--- src/rtl/ddr_app_sequencer.sv ---
// Bridges one arbitrated 128-bit request onto the MIG 7-series user interface and
// returns a tagged response; single outstanding transaction in the ui_clk domain.
module ddr_app_sequencer #(
  parameter int unsigned ADDR_WIDTH = 28,
  parameter int unsigned DATA_WIDTH = 128,
  parameter int unsigned RD_TIMEOUT = 255
) (
  input  logic                    clk_166M66,
  input  logic                    mcu_sys_rst,
  input  logic                    i_init_calib_complete,
  input  logic                    i_req_valid,
  output logic                    o_req_ready,
  input  logic                    i_req_rw,
  input  logic [ADDR_WIDTH-1:0]   i_req_addr,
  input  logic [DATA_WIDTH-1:0]   i_req_wdata,
  input  logic [DATA_WIDTH/8-1:0] i_req_wmask,
  input  logic [1:0]              i_req_tag,
  output logic                    o_rsp_valid,
  input  logic                    i_rsp_ready,
  output logic                    o_rsp_write,
  output logic                    o_rsp_err,
  output logic [1:0]              o_rsp_tag,
  output logic [DATA_WIDTH-1:0]   o_rsp_rdata,
  output logic [ADDR_WIDTH-1:0]   o_app_addr,
  output logic [2:0]              o_app_cmd,
  output logic                    o_app_en,
  input  logic                    i_app_rdy,
  output logic [DATA_WIDTH-1:0]   o_app_wdf_data,
  output logic [DATA_WIDTH/8-1:0] o_app_wdf_mask,
  output logic                    o_app_wdf_wren,
  output logic                    o_app_wdf_end,
  input  logic                    i_app_wdf_rdy,
  input  logic [DATA_WIDTH-1:0]   i_app_rd_data,
  input  logic                    i_app_rd_data_valid,
  input  logic                    i_app_rd_data_end,
  output logic                    o_err_timeout,
  output logic                    o_err_stray
);

  localparam int unsigned MASK_W = DATA_WIDTH / 8;
  localparam int unsigned CNT_W  = 10;
  localparam logic [CNT_W-1:0] CNT_LAST = CNT_W'(RD_TIMEOUT - 1);
  localparam logic [2:0] CMD_WR = 3'b000;
  localparam logic [2:0] CMD_RD = 3'b001;

  typedef enum logic [2:0] {
    WAIT_CALIB,
    IDLE,
    WRITE,
    RD_CMD,
    RD_WAIT,
    RESP
  } state_t;

  state_t              state_q, state_d;
  logic                cmd_done_q, cmd_done_d;
  logic                data_done_q, data_done_d;
  logic [CNT_W-1:0]    cnt_q, cnt_d;
  logic [1:0]          tag_q, tag_d;

  logic                req_ready_d;
  logic                rsp_valid_d;
  logic                rsp_write_d;
  logic                rsp_err_d;
  logic [1:0]          rsp_tag_d;
  logic [DATA_WIDTH-1:0] rsp_rdata_d;
  logic [ADDR_WIDTH-1:0] app_addr_d;
  logic [2:0]          app_cmd_d;
  logic                app_en_d;
  logic [DATA_WIDTH-1:0] wdf_data_d;
  logic [MASK_W-1:0]   wdf_mask_d;
  logic                wdf_wren_d;
  logic                err_timeout_d;
  logic                err_stray_d;

  logic                cmd_hs;
  logic                data_hs;

  // Single-beat bursts: every valid beat is also the last one.
  logic unused_rd_end;
  assign unused_rd_end = i_app_rd_data_end;

  assign o_app_wdf_end = o_app_wdf_wren;
  assign cmd_hs        = o_app_en & i_app_rdy;
  assign data_hs       = o_app_wdf_wren & i_app_wdf_rdy;

  // Next-state and next-output logic; every register holds unless a state moves it.
  always_comb begin
    state_d       = state_q;
    cmd_done_d    = cmd_done_q;
    data_done_d   = data_done_q;
    cnt_d         = cnt_q;
    tag_d         = tag_q;
    req_ready_d   = 1'b0;
    rsp_valid_d   = o_rsp_valid;
    rsp_write_d   = o_rsp_write;
    rsp_err_d     = o_rsp_err;
    rsp_tag_d     = o_rsp_tag;
    rsp_rdata_d   = o_rsp_rdata;
    app_addr_d    = o_app_addr;
    app_cmd_d     = o_app_cmd;
    app_en_d      = o_app_en;
    wdf_data_d    = o_app_wdf_data;
    wdf_mask_d    = o_app_wdf_mask;
    wdf_wren_d    = o_app_wdf_wren;
    err_timeout_d = o_err_timeout;
    err_stray_d   = o_err_stray;

    if (i_app_rd_data_valid && (state_q != WAIT_CALIB) && (state_q != RD_WAIT)) begin
      err_stray_d = 1'b1;
    end

    case (state_q)
      WAIT_CALIB: begin
        if (i_init_calib_complete) begin
          state_d     = IDLE;
          req_ready_d = 1'b1;
        end
      end

      IDLE: begin
        if (i_req_valid && o_req_ready) begin
          app_addr_d  = i_req_addr;
          wdf_data_d  = i_req_wdata;
          wdf_mask_d  = i_req_wmask;
          tag_d       = i_req_tag;
          app_en_d    = 1'b1;
          cmd_done_d  = 1'b0;
          data_done_d = 1'b0;
          if (i_req_rw) begin
            state_d    = WRITE;
            app_cmd_d  = CMD_WR;
            wdf_wren_d = 1'b1;
          end else begin
            state_d    = RD_CMD;
            app_cmd_d  = CMD_RD;
          end
        end else if (!i_init_calib_complete) begin
          state_d = WAIT_CALIB;
        end else begin
          req_ready_d = ~o_rsp_valid;
        end
      end

      // Command and data channels complete independently, in any order.
      WRITE: begin
        if (cmd_hs) begin
          app_en_d   = 1'b0;
          cmd_done_d = 1'b1;
        end
        if (data_hs) begin
          wdf_wren_d  = 1'b0;
          data_done_d = 1'b1;
        end
        if ((cmd_done_q || cmd_hs) && (data_done_q || data_hs)) begin
          state_d     = RESP;
          rsp_valid_d = 1'b1;
          rsp_write_d = 1'b1;
          rsp_err_d   = 1'b0;
          rsp_tag_d   = tag_q;
          rsp_rdata_d = '0;
        end
      end

      RD_CMD: begin
        if (cmd_hs) begin
          app_en_d = 1'b0;
          cnt_d    = '0;
          state_d  = RD_WAIT;
        end
      end

      // A beat arriving on the last counted cycle still wins over the timeout.
      RD_WAIT: begin
        cnt_d = cnt_q + CNT_W'(1);
        if (i_app_rd_data_valid) begin
          state_d     = RESP;
          rsp_valid_d = 1'b1;
          rsp_write_d = 1'b0;
          rsp_err_d   = 1'b0;
          rsp_tag_d   = tag_q;
          rsp_rdata_d = i_app_rd_data;
        end else if (cnt_q == CNT_LAST) begin
          state_d       = RESP;
          rsp_valid_d   = 1'b1;
          rsp_write_d   = 1'b0;
          rsp_err_d     = 1'b1;
          rsp_tag_d     = tag_q;
          rsp_rdata_d   = '0;
          err_timeout_d = 1'b1;
        end
      end

      RESP: begin
        if (i_rsp_ready) begin
          rsp_valid_d = 1'b0;
          req_ready_d = 1'b1;
          state_d     = IDLE;
        end
      end

      default: begin
        state_d = WAIT_CALIB;
      end
    endcase
  end

  // State and output registers.
  always_ff @(posedge clk_166M66) begin
    if (mcu_sys_rst) begin
      state_q        <= WAIT_CALIB;
      cmd_done_q     <= 1'b0;
      data_done_q    <= 1'b0;
      cnt_q          <= '0;
      tag_q          <= '0;
      o_req_ready    <= 1'b0;
      o_rsp_valid    <= 1'b0;
      o_rsp_write    <= 1'b0;
      o_rsp_err      <= 1'b0;
      o_rsp_tag      <= '0;
      o_rsp_rdata    <= '0;
      o_app_addr     <= '0;
      o_app_cmd      <= '0;
      o_app_en       <= 1'b0;
      o_app_wdf_data <= '0;
      o_app_wdf_mask <= '0;
      o_app_wdf_wren <= 1'b0;
      o_err_timeout  <= 1'b0;
      o_err_stray    <= 1'b0;
    end else begin
      state_q        <= state_d;
      cmd_done_q     <= cmd_done_d;
      data_done_q    <= data_done_d;
      cnt_q          <= cnt_d;
      tag_q          <= tag_d;
      o_req_ready    <= req_ready_d;
      o_rsp_valid    <= rsp_valid_d;
      o_rsp_write    <= rsp_write_d;
      o_rsp_err      <= rsp_err_d;
      o_rsp_tag      <= rsp_tag_d;
      o_rsp_rdata    <= rsp_rdata_d;
      o_app_addr     <= app_addr_d;
      o_app_cmd      <= app_cmd_d;
      o_app_en       <= app_en_d;
      o_app_wdf_data <= wdf_data_d;
      o_app_wdf_mask <= wdf_mask_d;
      o_app_wdf_wren <= wdf_wren_d;
      o_err_timeout  <= err_timeout_d;
      o_err_stray    <= err_stray_d;
    end
  end

endmodule

--- config.mk ---
export PLATFORM = asap7
export DESIGN_NAME = ddr_app_sequencer
export DESIGN_NICKNAME = d
export VERILOG_FILES = /design/src/rtl/ddr_app_sequencer.sv
export SDC_FILE = /design/constraint.sdc
export NUM_CORES = 1
export LEC_CHECK = 0
export CAP_MARGIN = 20
export CORE_ASPECT_RATIO = 1.4
export CORE_UTILIZATION = 51
export CORNER = BC
export DETAILED_ROUTE_END_ITERATION = 16
export DONT_BUFFER_PORTS = 1
export GPL_TIMING_DRIVEN = 0
export PLACE_DENSITY = 0.71
export SYNTH_ARGS = -nofsm -noshare
export SYNTH_HDL_FRONTEND = slang
export SYNTH_SLANG_ARGS = --single-unit
--- constraint.sdc ---
# times in ps, capacitances in fF
create_clock -name clk_166M66 -period 180 [get_ports clk_166M66]
set_input_delay 54 -clock clk_166M66 [delete_from_list [all_inputs] [get_ports clk_166M66]]
set_output_delay 54 -clock clk_166M66 [all_outputs]
set_load 1 [all_outputs]
==> results.txt, run 1 <==
----------------------------------------------------
[Status]
  Run status ... finished with violations
  Violated checks ... setup timing

[Timing]
  Number of pins with negative max-slew slack in the final report ... 0
  Worst-Margin Slew ... 47.8 ps
  Crit share post-route ... 120%
  Final hold violation count ... 0
  Worst relative slew slack ... 85.1%
  Setup skew after layout ... 6.91 ps
  Unrepaired setup endpoints after global routing ... true
  Fin worst setup slack ... -35.7 ps
  Final min period ... 216 ps
  Max Clk Rate ... 4.64 GHz
  Final setup viols ... 323

[Global routing]
  Global-route wire length before repair ... 8.77 mm
  Overall routing resource usage ... 13.4%
  Global route overflow ... 0
  Number of global-route vias before repair ... 15100
  Pin count of the biggest net entering global routing ... 28

[Critical path]
  Cell with the largest stage delay on the worst path ... DFFHQNx1_ASAP7_75t_R
  Largest stage delay on the critical path ... 48 ps
  Worst-path cell chain ... BUFx3 > NAND2x2 > OR2x6 > AOI21x1 > BUFx6f > BUFx12f > BUFx12f > OA31x2 > OA21x2
  CP most frequent cell ... BUFx12f_ASAP7_75t_R
  Element type at the critical path start ... flop
  Register-to-register path setup slack ... -36 ps
  Critical path arrival ... 273 ps
  Number of buffer and inverter stages on the critical path ... 4
  Max FO, Critical Path ... 5
  Critical Path End Type ... flop
  Required @ worst endpoint ... 237 ps
  Start-to-end type of the worst setup path ... flop to flop
  CP delay by family, top ... buffers and inverters

[Finish]
  Share of layout cells above drive strength 1 ... 56.9%
  Final antenna diode count ... 0
  Layout Cells excl Fill ... 2136
  P&R area growth vs syn ... 23.4%
  Final net count ... 2255

[CTS]
  Root buffer selected by CTS ... BUFx8_ASAP7_75t_R
  Number of buffers created by CTS ... 17
  Worst skew pair latency ... 68 ps
  H-tree depth ... 1
  Number of sinks handled by clock tree synthesis ... 328
  Clock Pin Slew Worst Setup and Hold Paths ... 22 ps
  Buffers from clock root to sink, at most ... 3
  TritonCTS clock tree ... done

[Synthesis]
  Warnings from Yosys ... 1
  Avg Cell Area, Syn ... 0.134 sq um
  Flip-flop and latch count after synthesis ... 328
  Share of the synthesized area in the top cell type ... 42.9%
  Largest cells by area after synthesis ... DFFHQNx1_ASAP7_75t_R (43%), OA31x2_ASAP7_75t_R (13%), OA211x2_ASAP7_75t_R (9.5%)
  Post-synthesis share of cell area spent on full adders, half adders and majority gates ... 0%
  Post-synthesis share of cell area spent on xor and xnor gates ... 0.0719%
  Main combinational cell family by area after synthesis ... compound AO/OA/AOI/OAI gates
  Gate count of the mapped netlist ... 1660
  Fraction of the mapped netlist area in compound gates ... 30.3%
  Mapped cell area ... 223 sq um
  Sequential element share of the synthesized area ... 42.9%
  Synth area leader ... DFFHQNx1_ASAP7_75t_R
  Count of different cell masters after synthesis ... 33
  Simple logic cell fraction of the synthesized area ... 14.4%

[Detailed routing]
  Average detailed-routed wire length per instance ... 2.96 microns
  Routed wl M3 ... 2.87 mm
  Routed via count ... 16300
  Number of iterations in the first detailed-routing pass ... 4
  Length of routed wiring on M2 ... 1.88 mm
  Count of antenna-violating nets left after detailed routing ... 0
  DRC Markers ... 0
  Number of violations reported at the end of detailed-routing iteration 0 ... 309
  M4 wirelength from detailed routing ... 1.21 mm
  Final WL ... 6.32 mm
  Number of vias per cell ... 7.62

[Die]
  Overall die area ... 526 sq um
  Number of rows created at floorplan ... 91
  I/O pins ... 626
  Starting density of the core ... 51.6%
  Core area ... 433 sq um
  Die Height ... 26.7 microns
  Die X-Extent ... 19.7 microns

[Power and ir drop]
  Proportion of power drawn by the clock network ... 35.4%
  IR Drop Worst-Case VDD ... 9120 uV
  Switching component of the power ... 1.41 mW
  Relative contribution of sequential cells to total power ... 50.5%
  Switching part of the total power ... 24.3%
  Static leakage ... 232 nW
  Int Power ... 4.39 mW
  Pwr dens ... 21100 mW/mm^2
  Share of total power in combinational logic ... 14.1%

[Worst hold path]
  Hold WC Path Type ... primary input to flop

[Place]
  Place WS ... -56.4 ps
  Quantity of I/O buffers inserted on ports ... 0
  Number of placed instances with taps included ... 1843
  Placed wire-length estimate ... 4.60 mm
  Placer congestion estimate ... 0.616

[Run]
  Max-cap violations ... 0

----------------------------------------------------
==> worst paths after layout <==
kind,end,cells after the start,from
max reg2reg,o_rsp_rdata[12],9,state_q[2]
min,o_rsp_rdata[68],3,i_app_rd_data[68]
max,o_rsp_rdata[12],9,state_q[2]
min reg2reg,data_done_q,1,data_done_q
==> layout make-up <==
type	instances	area, sq um
plain buffers	149	22.4
clock buffers	24	6.62
clock inverters	6	0.539
fillers	1947	157
inverters	333	14.8
multi-input cells	843	101
flip-flops and latches	328	95.7
well taps	182	5.31
tie cells	2	0.0875
repair buffers	269	29.0
==> synthesized netlist by cell type (all sizes together) <==
master,number
INV,333
DFFHQN,328
OA211,181
OR2,177
BUF,155
OA21,141
AND3,140
OA31,130
NAND2,11
AOI21,9
OR3,7
OR4,7
AND2,5
NOR2,5
OAI21,5
OR5,5
AND4,3
AO21,3
AO221,3
AOI211,3
AND5,2
AO22,1
AO31,1
AO32,1
AOI221,1
OAI22,1
TIELO,1
XNOR2,1
==> cells in the final DEF (no fill, tap or decap), types with 2 or more instances in the layout <==
master / count
AOI21x1_ASAP7_75t_R: 9
AND2x4_ASAP7_75t_R: 2
OAI21x1_ASAP7_75t_R: 5
OR4x1_ASAP7_75t_R: 7
OA211x2_ASAP7_75t_R: 181
INVx2_ASAP7_75t_R: 11
AOI211x1_ASAP7_75t_R: 3
NAND2x2_ASAP7_75t_R: 3
BUFx2_ASAP7_75t_R: 201
AND3x4_ASAP7_75t_R: 2
NOR2x1_ASAP7_75t_R: 4
BUFx8_ASAP7_75t_R: 3
OR5x1_ASAP7_75t_R: 4
BUFx16f_ASAP7_75t_R: 15
OA21x2_ASAP7_75t_R: 141
BUFx4f_ASAP7_75t_R: 8
AND2x2_ASAP7_75t_R: 3
BUFx12_ASAP7_75t_R: 2
INVx5_ASAP7_75t_R: 2
BUFx24_ASAP7_75t_R: 2
AO221x1_ASAP7_75t_R: 3
AND4x1_ASAP7_75t_R: 3
OR2x2_ASAP7_75t_R: 176
INVx3_ASAP7_75t_R: 5
DFFHQNx2_ASAP7_75t_R: 5
AND3x1_ASAP7_75t_R: 137
TIELOx1_ASAP7_75t_R: 2
BUFx12f_ASAP7_75t_R: 72
AO21x1_ASAP7_75t_R: 3
DFFHQNx1_ASAP7_75t_R: 323
OR3x1_ASAP7_75t_R: 6
BUFx3_ASAP7_75t_R: 57
INVx1_ASAP7_75t_R: 320
NAND2x1_ASAP7_75t_R: 8
OA31x2_ASAP7_75t_R: 130
BUFx4_ASAP7_75t_R: 3
BUFx6f_ASAP7_75t_R: 79
==> layer usage <==
metal  share of wire (%)  GRT usage [%]
M5                   5.7           4.06
M6                     0              0
M7                 0.032              0
M4                    19           10.7
M2                    30           24.5
M3                    45           26.5
==> power groups by stage <==
stage                     sequential [mW]  clock (mW)  combinational [mW]
after floorplan                      3.03           0               0.476
after global placement               3.03           0               0.545
after detailed placement             3.03           0               0.550
after CTS                            2.94        2.06               0.722
after global routing                 2.93        2.13               0.845
final                                2.93        2.06               0.816
==> state kept, by name, summed over array words and instances (netlist names) <==
register and flops:
o_app_wdf_data 128, o_rsp_rdata 128, o_app_addr 28, o_app_wdf_mask 16, cnt_q 10, state_q 3
o_rsp_tag 2, tag_q 2, cmd_done_q 1, data_done_q 1, o_app_cmd 1, o_app_en 1
o_app_wdf_end 1, o_err_stray 1, o_err_timeout 1, o_req_ready 1, o_rsp_err 1, o_rsp_valid 1
o_rsp_write 1
==> worst min-delay path, delay by kind of cell <==
family          cells  cell delay, ps
buf+inv             1              10
compound gates      1              15
simple gates        1              10
==> logic make-up after synthesis <==
group,after synthesis
DFF,328
other,1
AOI/OAI and AO/OA,480
xor gates and xnor gates,1
buffers and inverters,488
and+or+nand+nor,362
==> through the flow <==
step                total power [mW]  TNS, ps  hold slack (ps)  cell area [sq um]  util, %
finish                          5.80    -8758             5.18                275     63.6
global route                    5.90   -10590            0.170                275     63.6
CTS                             5.72    -7081             2.63                261     60.3
detailed placement              3.58   -13206             40.7                230     53.2
global placement                3.57   -12614             40.6                230     53.2
floorplan                       3.50    -6367             39.0                225        -
==> what timing repair did <==
item | CTS | global route
cloned | 34 | 27
endpoints found under the hold margin | 130 | 1
resized for setup | 202 | 179
pin swaps | 43 | 76
hold buffers | 130 | 1
setup buffers | 28 | 51
endpoints found under the setup margin | 325 | 336
No activity file was read; power rests on OpenSTA's default activity.
==> run 2: changes to the inputs <==
==> constraint.sdc (replaced) <==
# times in ps, capacitances in fF
create_clock -name clk_166M66 -period 180 [get_ports clk_166M66]
set_input_delay 18 -clock clk_166M66 [delete_from_list [all_inputs] [get_ports clk_166M66]]
set_output_delay 18 -clock clk_166M66 [all_outputs]
set_load 1 [all_outputs]
==> results.txt, run 2 (same netlist as run 1, synthesis figures left out) <==
----------------------------------------------------
[Finish]
  Final net count ... 2877 (was 2255)
  Layout Cells excl Fill ... 2755 (was 2136)
  Largest registers ... o_app_wdf_data: 128 flops, o_rsp_rdata: 128 flops, o_app_addr: 28 flops (unchanged)
  Most common cell after layout, fill and taps aside ... BUFx2_ASAP7_75t_R (was DFFHQNx1_ASAP7_75t_R)
  Post-layout util ... 71.5% (was 63.6%)
  Most frequent cells in the layout ... BUFx2_ASAP7_75t_R (920), INVx1_ASAP7_75t_R (330), DFFHQNx1_ASAP7_75t_R (327) (was DFFHQNx1_ASAP7_75t_R (323), INVx1_ASAP7_75t_R (320), BUFx2_ASAP7_75t_R (201))
  Share of layout cells above drive strength 1 ... 66.5% (was 56.9%)
  P&R area growth vs syn ... 38.8% (was 23.4%)
  Final antenna diode count ... 0 (unchanged)
  Final instance area ... 309 sq um (was 275 sq um)

[Run]
  Max-cap violations ... 0 (unchanged)

[Timing]
  Setup skew after layout ... 6.33 ps (was 6.91 ps)
  Final min period ... 217 ps (was 216 ps)
  Final hold violation count ... 67 (was 0)
  Max Clk Rate ... 4.61 GHz (was 4.64 GHz)
  Setup tns final ... -8583 ps (was -8758 ps)
  Worst relative slew slack ... 85.2% (was 85.1%)
  Worst Hold Margin ... -13.2 ps (was 5.18 ps)
  Crit share post-route ... 120% (about the same)
  Worst-Margin Slew ... 47.4 ps (was 47.8 ps)
  Unrepaired setup endpoints after global routing ... true (unchanged)
  Final setup viols ... 318 (was 323)
  Fin worst setup slack ... -36.8 ps (was -35.7 ps)
  Number of pins with negative max-slew slack in the final report ... 0 (unchanged)

[Detailed routing]
  Number of iterations in the first detailed-routing pass ... 4 (unchanged)
  DRC Markers ... 0 (unchanged)
  Average detailed-routed wire length per instance ... 2.80 microns (was 2.96 microns)
  Number of vias per cell ... 7.44 (was 7.62)
  Final WL ... 7.71 mm (was 6.32 mm)
  Count of antenna-violating nets left after detailed routing ... 0 (unchanged)
  Number of violations reported at the end of detailed-routing iteration 0 ... 457 (was 309)
  Routed via count ... 20500 (was 16300)

[Critical path]
  Element type at the critical path start ... flop (unchanged)
  CP delay by family, top ... buffers and inverters (unchanged)
  Max FO, Critical Path ... 10 (was 5)
  Critical Path End Type ... flop (unchanged)
  Largest stage delay on the critical path ... 48 ps (about the same)
  Number of buffer and inverter stages on the critical path ... 4 (unchanged)
  Start-to-end type of the worst setup path ... flop to flop (unchanged)
  Cell with the largest stage delay on the worst path ... OR5x2_ASAP7_75t_R (was DFFHQNx1_ASAP7_75t_R)
  CP most frequent cell ... BUFx6f_ASAP7_75t_R (was BUFx12f_ASAP7_75t_R)
  Required @ worst endpoint ... 244 ps (was 237 ps)
  Worst-path cell chain ... BUFx6f > BUFx6f > OR5x2 > BUFx6f > BUFx6f > OR2x2 > OA211x2 (was BUFx3 > NAND2x2 > OR2x6 > AOI21x1 > BUFx6f > BUFx12f > BUFx12f > OA31x2 > OA21x2)
  Critical path arrival ... 280 ps (was 273 ps)

[Power and ir drop]
  IR Drop Worst-Case VDD ... 8120 uV (was 9120 uV)
  Total power of the final layout ... 6.12 mW (was 5.80 mW)
  Static leakage ... 232 nW (about the same)
  Pwr dens ... 19800 mW/mm^2 (was 21100 mW/mm^2)

[Global routing]
  Pin count of the biggest net entering global routing ... 27 (was 28)
  Global route overflow ... 0 (unchanged)
  Number of global-route vias before repair ... 16300 (was 15100)
  Overall routing resource usage ... 13.9% (was 13.4%)
  Global-route wire length before repair ... 9.22 mm (was 8.77 mm)

[Place]
  Place WS ... -49.5 ps (was -56.4 ps)
  Placer congestion estimate ... 0.616 (about the same)
  Number of placed instances with taps included ... 1843 (unchanged)
  Quantity of I/O buffers inserted on ports ... 0 (unchanged)
  Placed standard-cell area ... 230 sq um (unchanged)
  Placed wire-length estimate ... 4.59 mm (was 4.60 mm)

[Die]
  Die X-Extent ... 19.7 microns (unchanged)
  Starting density of the core ... 51.6% (unchanged)
  Overall die area ... 526 sq um (unchanged)
  I/O pins ... 626 (unchanged)
  Die Height ... 26.7 microns (unchanged)
  Number of rows created at floorplan ... 91 (unchanged)
  Core area ... 433 sq um (unchanged)

[CTS]
  Clock Pin Slew Worst Setup and Hold Paths ... 17 ps (was 22 ps)
  Buffers from clock root to sink, at most ... 3 (unchanged)
  Root buffer selected by CTS ... BUFx8_ASAP7_75t_R (unchanged)
  H-tree depth ... 1 (unchanged)
  Number of buffers created by CTS ... 17 (unchanged)
  Number of sinks handled by clock tree synthesis ... 328 (unchanged)
  Worst skew pair latency ... 67 ps (was 68 ps)
  TritonCTS clock tree ... done (unchanged)

[Worst hold path]
  Hold WC Path Type ... primary input to flop (unchanged)

[Status]
  Violated checks ... hold timing, setup timing (was setup timing)
  Run status ... finished with violations (unchanged)

----------------------------------------------------
## run 2: cell count changes in the layout (fill, tap and decap cells not counted), moves of 3 or more
cell,change
BUFx4f_ASAP7_75t_R,+3
INVx2_ASAP7_75t_R,-10
BUFx12f_ASAP7_75t_R,-38
BUFx6f_ASAP7_75t_R,-36
BUFx2_ASAP7_75t_R,+719
BUFx3_ASAP7_75t_R,-24
DFFHQNx2_ASAP7_75t_R,-4
DFFHQNx1_ASAP7_75t_R,+4
INVx1_ASAP7_75t_R,+10
## run 2: report_power, final
group	switching (mW)	internal, mW	total, mW	leakage, nW
logic	0.474	0.583	1.06	170
clock network	0.977	1.15	2.13	7.35
registers	0.0342	2.90	2.94	54.1
total	1.49	4.64	6.12	232
## run 2: area by class of cell
type / count / area (sq um)
multi-input combinational: 843 / 100
tie: 2 / 0.0875
inverter: 333 / 14.6
timing repair buffer: 888 / 67.7
clock buffer: 25 / 7.26
sequential: 328 / 95.7
buffer: 152 / 18.6
tap: 182 / 5.31
clock inverter: 2 / 0.146
fill: 1498 / 123
## run 2: tightest hold or removal path: stages
cell and delay (ps):
BUFx2_ASAP7_75t_R 11, OR2x2_ASAP7_75t_R 15, OA211x2_ASAP7_75t_R 23
## run 2: path summary, 6_finish.rpt
| path | from | endpoint | slack [ps] | cells past startpoint |
|---|---|---|---|---|
| max reg2reg | state_q[0] | o_app_wdf_data[90] | -37 | 7 |
| min reg2reg | o_app_cmd[0] | o_app_cmd[0] | 42 | 1 |
| max | state_q[0] | o_app_wdf_data[90] | -37 | 7 |
| min | i_req_wdata[41] | o_app_wdf_data[41] | -13 | 3 |
## run 2: what timing repair did
action / in CTS / in global routing
endpoints found under the hold margin: 319 / 303
cloned: 18 / 3
pin swaps: 49 / 30
setup endpoints to repair: 320 / 324
resized for setup: 124 / 43
hold buffers: 383 / 460
setup buffers: 21 / 3
## run 2: metal layers
metal	global-route usage [%]	wire length, microns	part of all wire [%]	vias to the layer above
M1	-	-	-	7300
M2	26.6	2180	28	10500
M3	28.7	3720	48	2253
M4	8.73	1410	18	421
M5	3.92	389	5.0	10
M6	0	2	0.026	0
M7	0	0	0	-
==> run 3: changes to the inputs <==
Settings changed: CORE_UTILIZATION 51 to 57, PLACE_DENSITY 0.71 to 0.78.
Clock period 180 ps to 190 ps, I/O delays scaled along.
==> results.txt, run 3 (same netlist as run 1, synthesis figures left out) <==
----------------------------------------------------
[Status]
  Run status ... finished with violations (unchanged)
  Violated checks ... hold timing, setup timing (unchanged)

[Finish]
  Most common cell after layout, fill and taps aside ... BUFx2_ASAP7_75t_R (unchanged)
  P&R area growth vs syn ... 43.5% (was 38.8%)
  Largest registers ... o_app_wdf_data: 128 flops, o_rsp_rdata: 128 flops, o_app_addr: 28 flops (unchanged)
  Final antenna diode count ... 0 (unchanged)
  Final net count ... 2938 (was 2877)
  Final-layout fill cell count ... 1000 (was 1498)
  Share of layout cells above drive strength 1 ... 67.5% (was 66.5%)
  Most frequent cells in the layout ... BUFx2_ASAP7_75t_R (926), INVx1_ASAP7_75t_R (330), DFFHQNx1_ASAP7_75t_R (324) (was BUFx2_ASAP7_75t_R (920), INVx1_ASAP7_75t_R (330), DFFHQNx1_ASAP7_75t_R (327))

[Timing]
  Final min period ... 225 ps (was 217 ps)
  Worst relative slew slack ... 85.7% (was 85.2%)
  Final setup viols ... 310 (was 318)
  Setup skew after layout ... 6.33 ps (about the same)
  Unrepaired setup endpoints after global routing ... true (unchanged)
  Fin worst setup slack ... -35.0 ps (was -36.8 ps)
  Number of pins with negative max-slew slack in the final report ... 0 (unchanged)
  Crit share post-route ... 118% (was 120%)
  Worst-Margin Slew ... 45.9 ps (was 47.4 ps)
  Setup tns final ... -6672 ps (was -8583 ps)
  Worst Hold Margin ... -12.1 ps (was -13.2 ps)
  Final hold violation count ... 48 (was 67)
  Max Clk Rate ... 4.44 GHz (was 4.61 GHz)

[Die]
  Die X-Extent ... 18.7 microns (was 19.7 microns)
  Starting density of the core ... 57.5% (was 51.6%)
  Die Height ... 25.4 microns (was 26.7 microns)
  Number of rows created at floorplan ... 86 (was 91)
  Core area ... 387 sq um (was 433 sq um)
  I/O pins ... 626 (unchanged)
  Overall die area ... 475 sq um (was 526 sq um)

[Power and ir drop]
  Int Power ... 4.37 mW (was 4.64 mW)
  Pwr dens ... 18300 mW/mm^2 (was 19800 mW/mm^2)
  Share of total power in combinational logic ... 18.8% (was 17.3%)
  Switching part of the total power ... 25.2% (was 24.3%)
  Proportion of power drawn by the clock network ... 33.7% (was 34.8%)
  Switching component of the power ... 1.47 mW (was 1.49 mW)
  Relative contribution of sequential cells to total power ... 47.6% (was 48.0%)
  IR Drop Worst-Case VDD ... 20700 uV (was 8120 uV)
  Static leakage ... 251 nW (was 232 nW)
  Total power of the final layout ... 5.85 mW (was 6.12 mW)

[Critical path]
  CP delay by family, top ... buffers and inverters (unchanged)
  Cell with the largest stage delay on the worst path ... OR5x2_ASAP7_75t_R (unchanged)
  Depth of the critical timing path with buffers and inverters included ... 8 (was 7)
  Max FO, Critical Path ... 7 (was 10)
  Critical path arrival ... 285 ps (was 280 ps)
  Endpoint of the worst register-to-register path ... o_app_wdf_data[7] (was o_app_wdf_data[90])
  Start-to-end type of the worst setup path ... flop to flop (unchanged)
  Number of buffer and inverter stages on the critical path ... 5 (was 4)
  Register-to-register path setup slack ... -35 ps (was -37 ps)
  CP endpoint ... o_app_wdf_data[7] (was o_app_wdf_data[90])
  Required @ worst endpoint ... 250 ps (was 244 ps)
  Startpoint of the worst setup timing path ... state_q[2] (was state_q[0])
  Worst-path cell chain ... BUFx3 > INVx3 > OR5x2 > BUFx3 > BUFx6f > BUFx12f > OR2x2 > OA211x2 (was BUFx6f > BUFx6f > OR5x2 > BUFx6f > BUFx6f > OR2x2 > OA211x2)
  Critical Path End Type ... flop (unchanged)
  Largest stage delay on the critical path ... 54 ps (was 48 ps)
  CP most frequent cell ... BUFx3_ASAP7_75t_R (was BUFx6f_ASAP7_75t_R)
  Element type at the critical path start ... flop (unchanged)
  Worst-case reg-to-reg path depth ... 8 (was 7)
  Source of the worst register-to-register timing path ... state_q[2] (was state_q[0])

[Global routing]
  Global route overflow ... 0 (unchanged)
  Number of global-route vias before repair ... 16900 (was 16300)
  Global-route wire length before repair ... 9.47 mm (was 9.22 mm)
  Overall routing resource usage ... 15.7% (was 13.9%)
  Pin count of the biggest net entering global routing ... 28 (was 27)

[Place]
  Placer congestion estimate ... 0.644 (was 0.616)
  Quantity of I/O buffers inserted on ports ... 0 (unchanged)
  Placed wire-length estimate ... 4.49 mm (was 4.59 mm)

[Detailed routing]
  M4 wirelength from detailed routing ... 1.58 mm (was 1.41 mm)
  Average detailed-routed wire length per instance ... 3.05 microns (was 2.80 microns)
  Routed via count ... 21700 (was 20500)
  Count of antenna-violating nets left after detailed routing ... 0 (unchanged)
  Number of iterations in the first detailed-routing pass ... 4 (unchanged)
  Final WL ... 8.56 mm (was 7.71 mm)
  Number of vias per cell ... 7.73 (was 7.44)
  Number of violations reported at the end of detailed-routing iteration 0 ... 521 (was 457)
  Highest metal layer used by the detailed router ... M7 (was M6)
  Routed wl M3 ... 4.22 mm (was 3.72 mm)
  DRC Markers ... 0 (unchanged)
  Length of routed wiring on M2 ... 2.23 mm (was 2.18 mm)

[CTS]
  Number of sinks handled by clock tree synthesis ... 328 (unchanged)
  Number of buffers created by CTS ... 17 (unchanged)
  Buffers from clock root to sink, at most ... 3 (unchanged)
  Clock Pin Slew Worst Setup and Hold Paths ... 20 ps (was 17 ps)
  Root buffer selected by CTS ... BUFx8_ASAP7_75t_R (unchanged)
  TritonCTS clock tree ... done (unchanged)
  H-tree depth ... 1 (unchanged)
  Worst skew pair latency ... 66 ps (was 67 ps)

[Worst hold path]
  Hold WC Path Type ... primary input to flop (unchanged)
  Origin of the worst min-delay path ... i_req_wdata[88] (was i_req_wdata[41])

[Run]
  Max-cap violations ... 0 (unchanged)

----------------------------------------------------
==> run 3: changes by cell type in the layout (fill, tap and decap cells not counted), sizes merged <==
cell,change
BUF,+60
CKINVDC,+1
INV,+2
==> run 3: how the worst min path moves through the flow <==
stage | to | slack (ps) | cells past startpoint
floorplan | o_app_cmd[0] | 30 | 2
global placement | o_app_cmd[0] | 32 | 2
detailed placement | o_app_cmd[0] | 32 | 2
CTS | o_rsp_rdata[5] | -25 | 3
global route | o_app_addr[10] | -13 | 3
finish | o_app_wdf_data[88] | -12 | 3
==> run 3: repair_timing <==
item,4_1_cts,5_1_grt
pin swaps,42,78
endpoints found under the hold margin,319,293
hold buffers,385,469
setup buffers,41,24
cloned,23,14
gates resized for setup,187,95
setup endpoints to repair,317,319
==> run 3: layer usage <==
| layer | vias to the layer above | global-route usage (%) |
|---|---|---|
| M1 | 7424 | - |
| M2 | 11100 | 29.3 |
| M3 | 2693 | 33.4 |
| M4 | 527 | 9.48 |
| M5 | 4 | 4.51 |
| M6 | 2 | 0 |
| M7 | - | 0 |
==> run 3: area by class of cell <==
type / instances / area (sq um) / share of cell area (%)
clock buffers: 24 / 6.71 / 2.10
tie cells: 2 / 0.0875 / 0.0273
multi-input cells: 843 / 100 / 31.4
well taps: 172 / 5.02 / 1.57
inverters: 333 / 14.7 / 4.59
flip-flops and latches: 328 / 95.7 / 29.9
plain buffers: 149 / 20.2 / 6.31
repair buffers: 952 / 76.5 / 23.9
clock inverters: 5 / 0.685 / 0.214
==> run 3: stage by stage <==
stage | hold slack (ps) | util [%] | cell area, sq um | setup slack (ps) | cells
3_3_place_gp | 31.6 | 59.3 | 230 | -41.0 | 1833
6_report | -12.1 | 82.6 | 320 | -35.0 | 2808
2_1_floorplan | 30.4 | - | 225 | -13.6 | 1661
3_5_place_dp | 31.6 | 59.3 | 230 | -41.2 | 1833
4_1_cts | -24.9 | 72.0 | 279 | -21.5 | 2308
5_1_grt | -13.2 | 82.6 | 320 | -38.7 | 2808
==> run 3: worst reg2reg max path, stage by stage, from the launching register on <==
cell,delay (ps)
DFFHQNx1_ASAP7_75t_R,41
BUFx3_ASAP7_75t_R,18
INVx3_ASAP7_75t_R,8
OR5x2_ASAP7_75t_R,55
BUFx3_ASAP7_75t_R,25
BUFx6f_ASAP7_75t_R,15
BUFx12f_ASAP7_75t_R,14
OR2x2_ASAP7_75t_R,18
OA211x2_ASAP7_75t_R,27
==> run 3: power groups by stage <==
stage	combinational, mW	sequential (mW)	clock (mW)
final	1.10	2.78	1.97
after global routing	1.12	2.78	2.01
after CTS	0.784	2.78	1.94
after detailed placement	0.519	2.87	0
after global placement	0.514	2.87	0
after floorplan	0.451	2.87	0
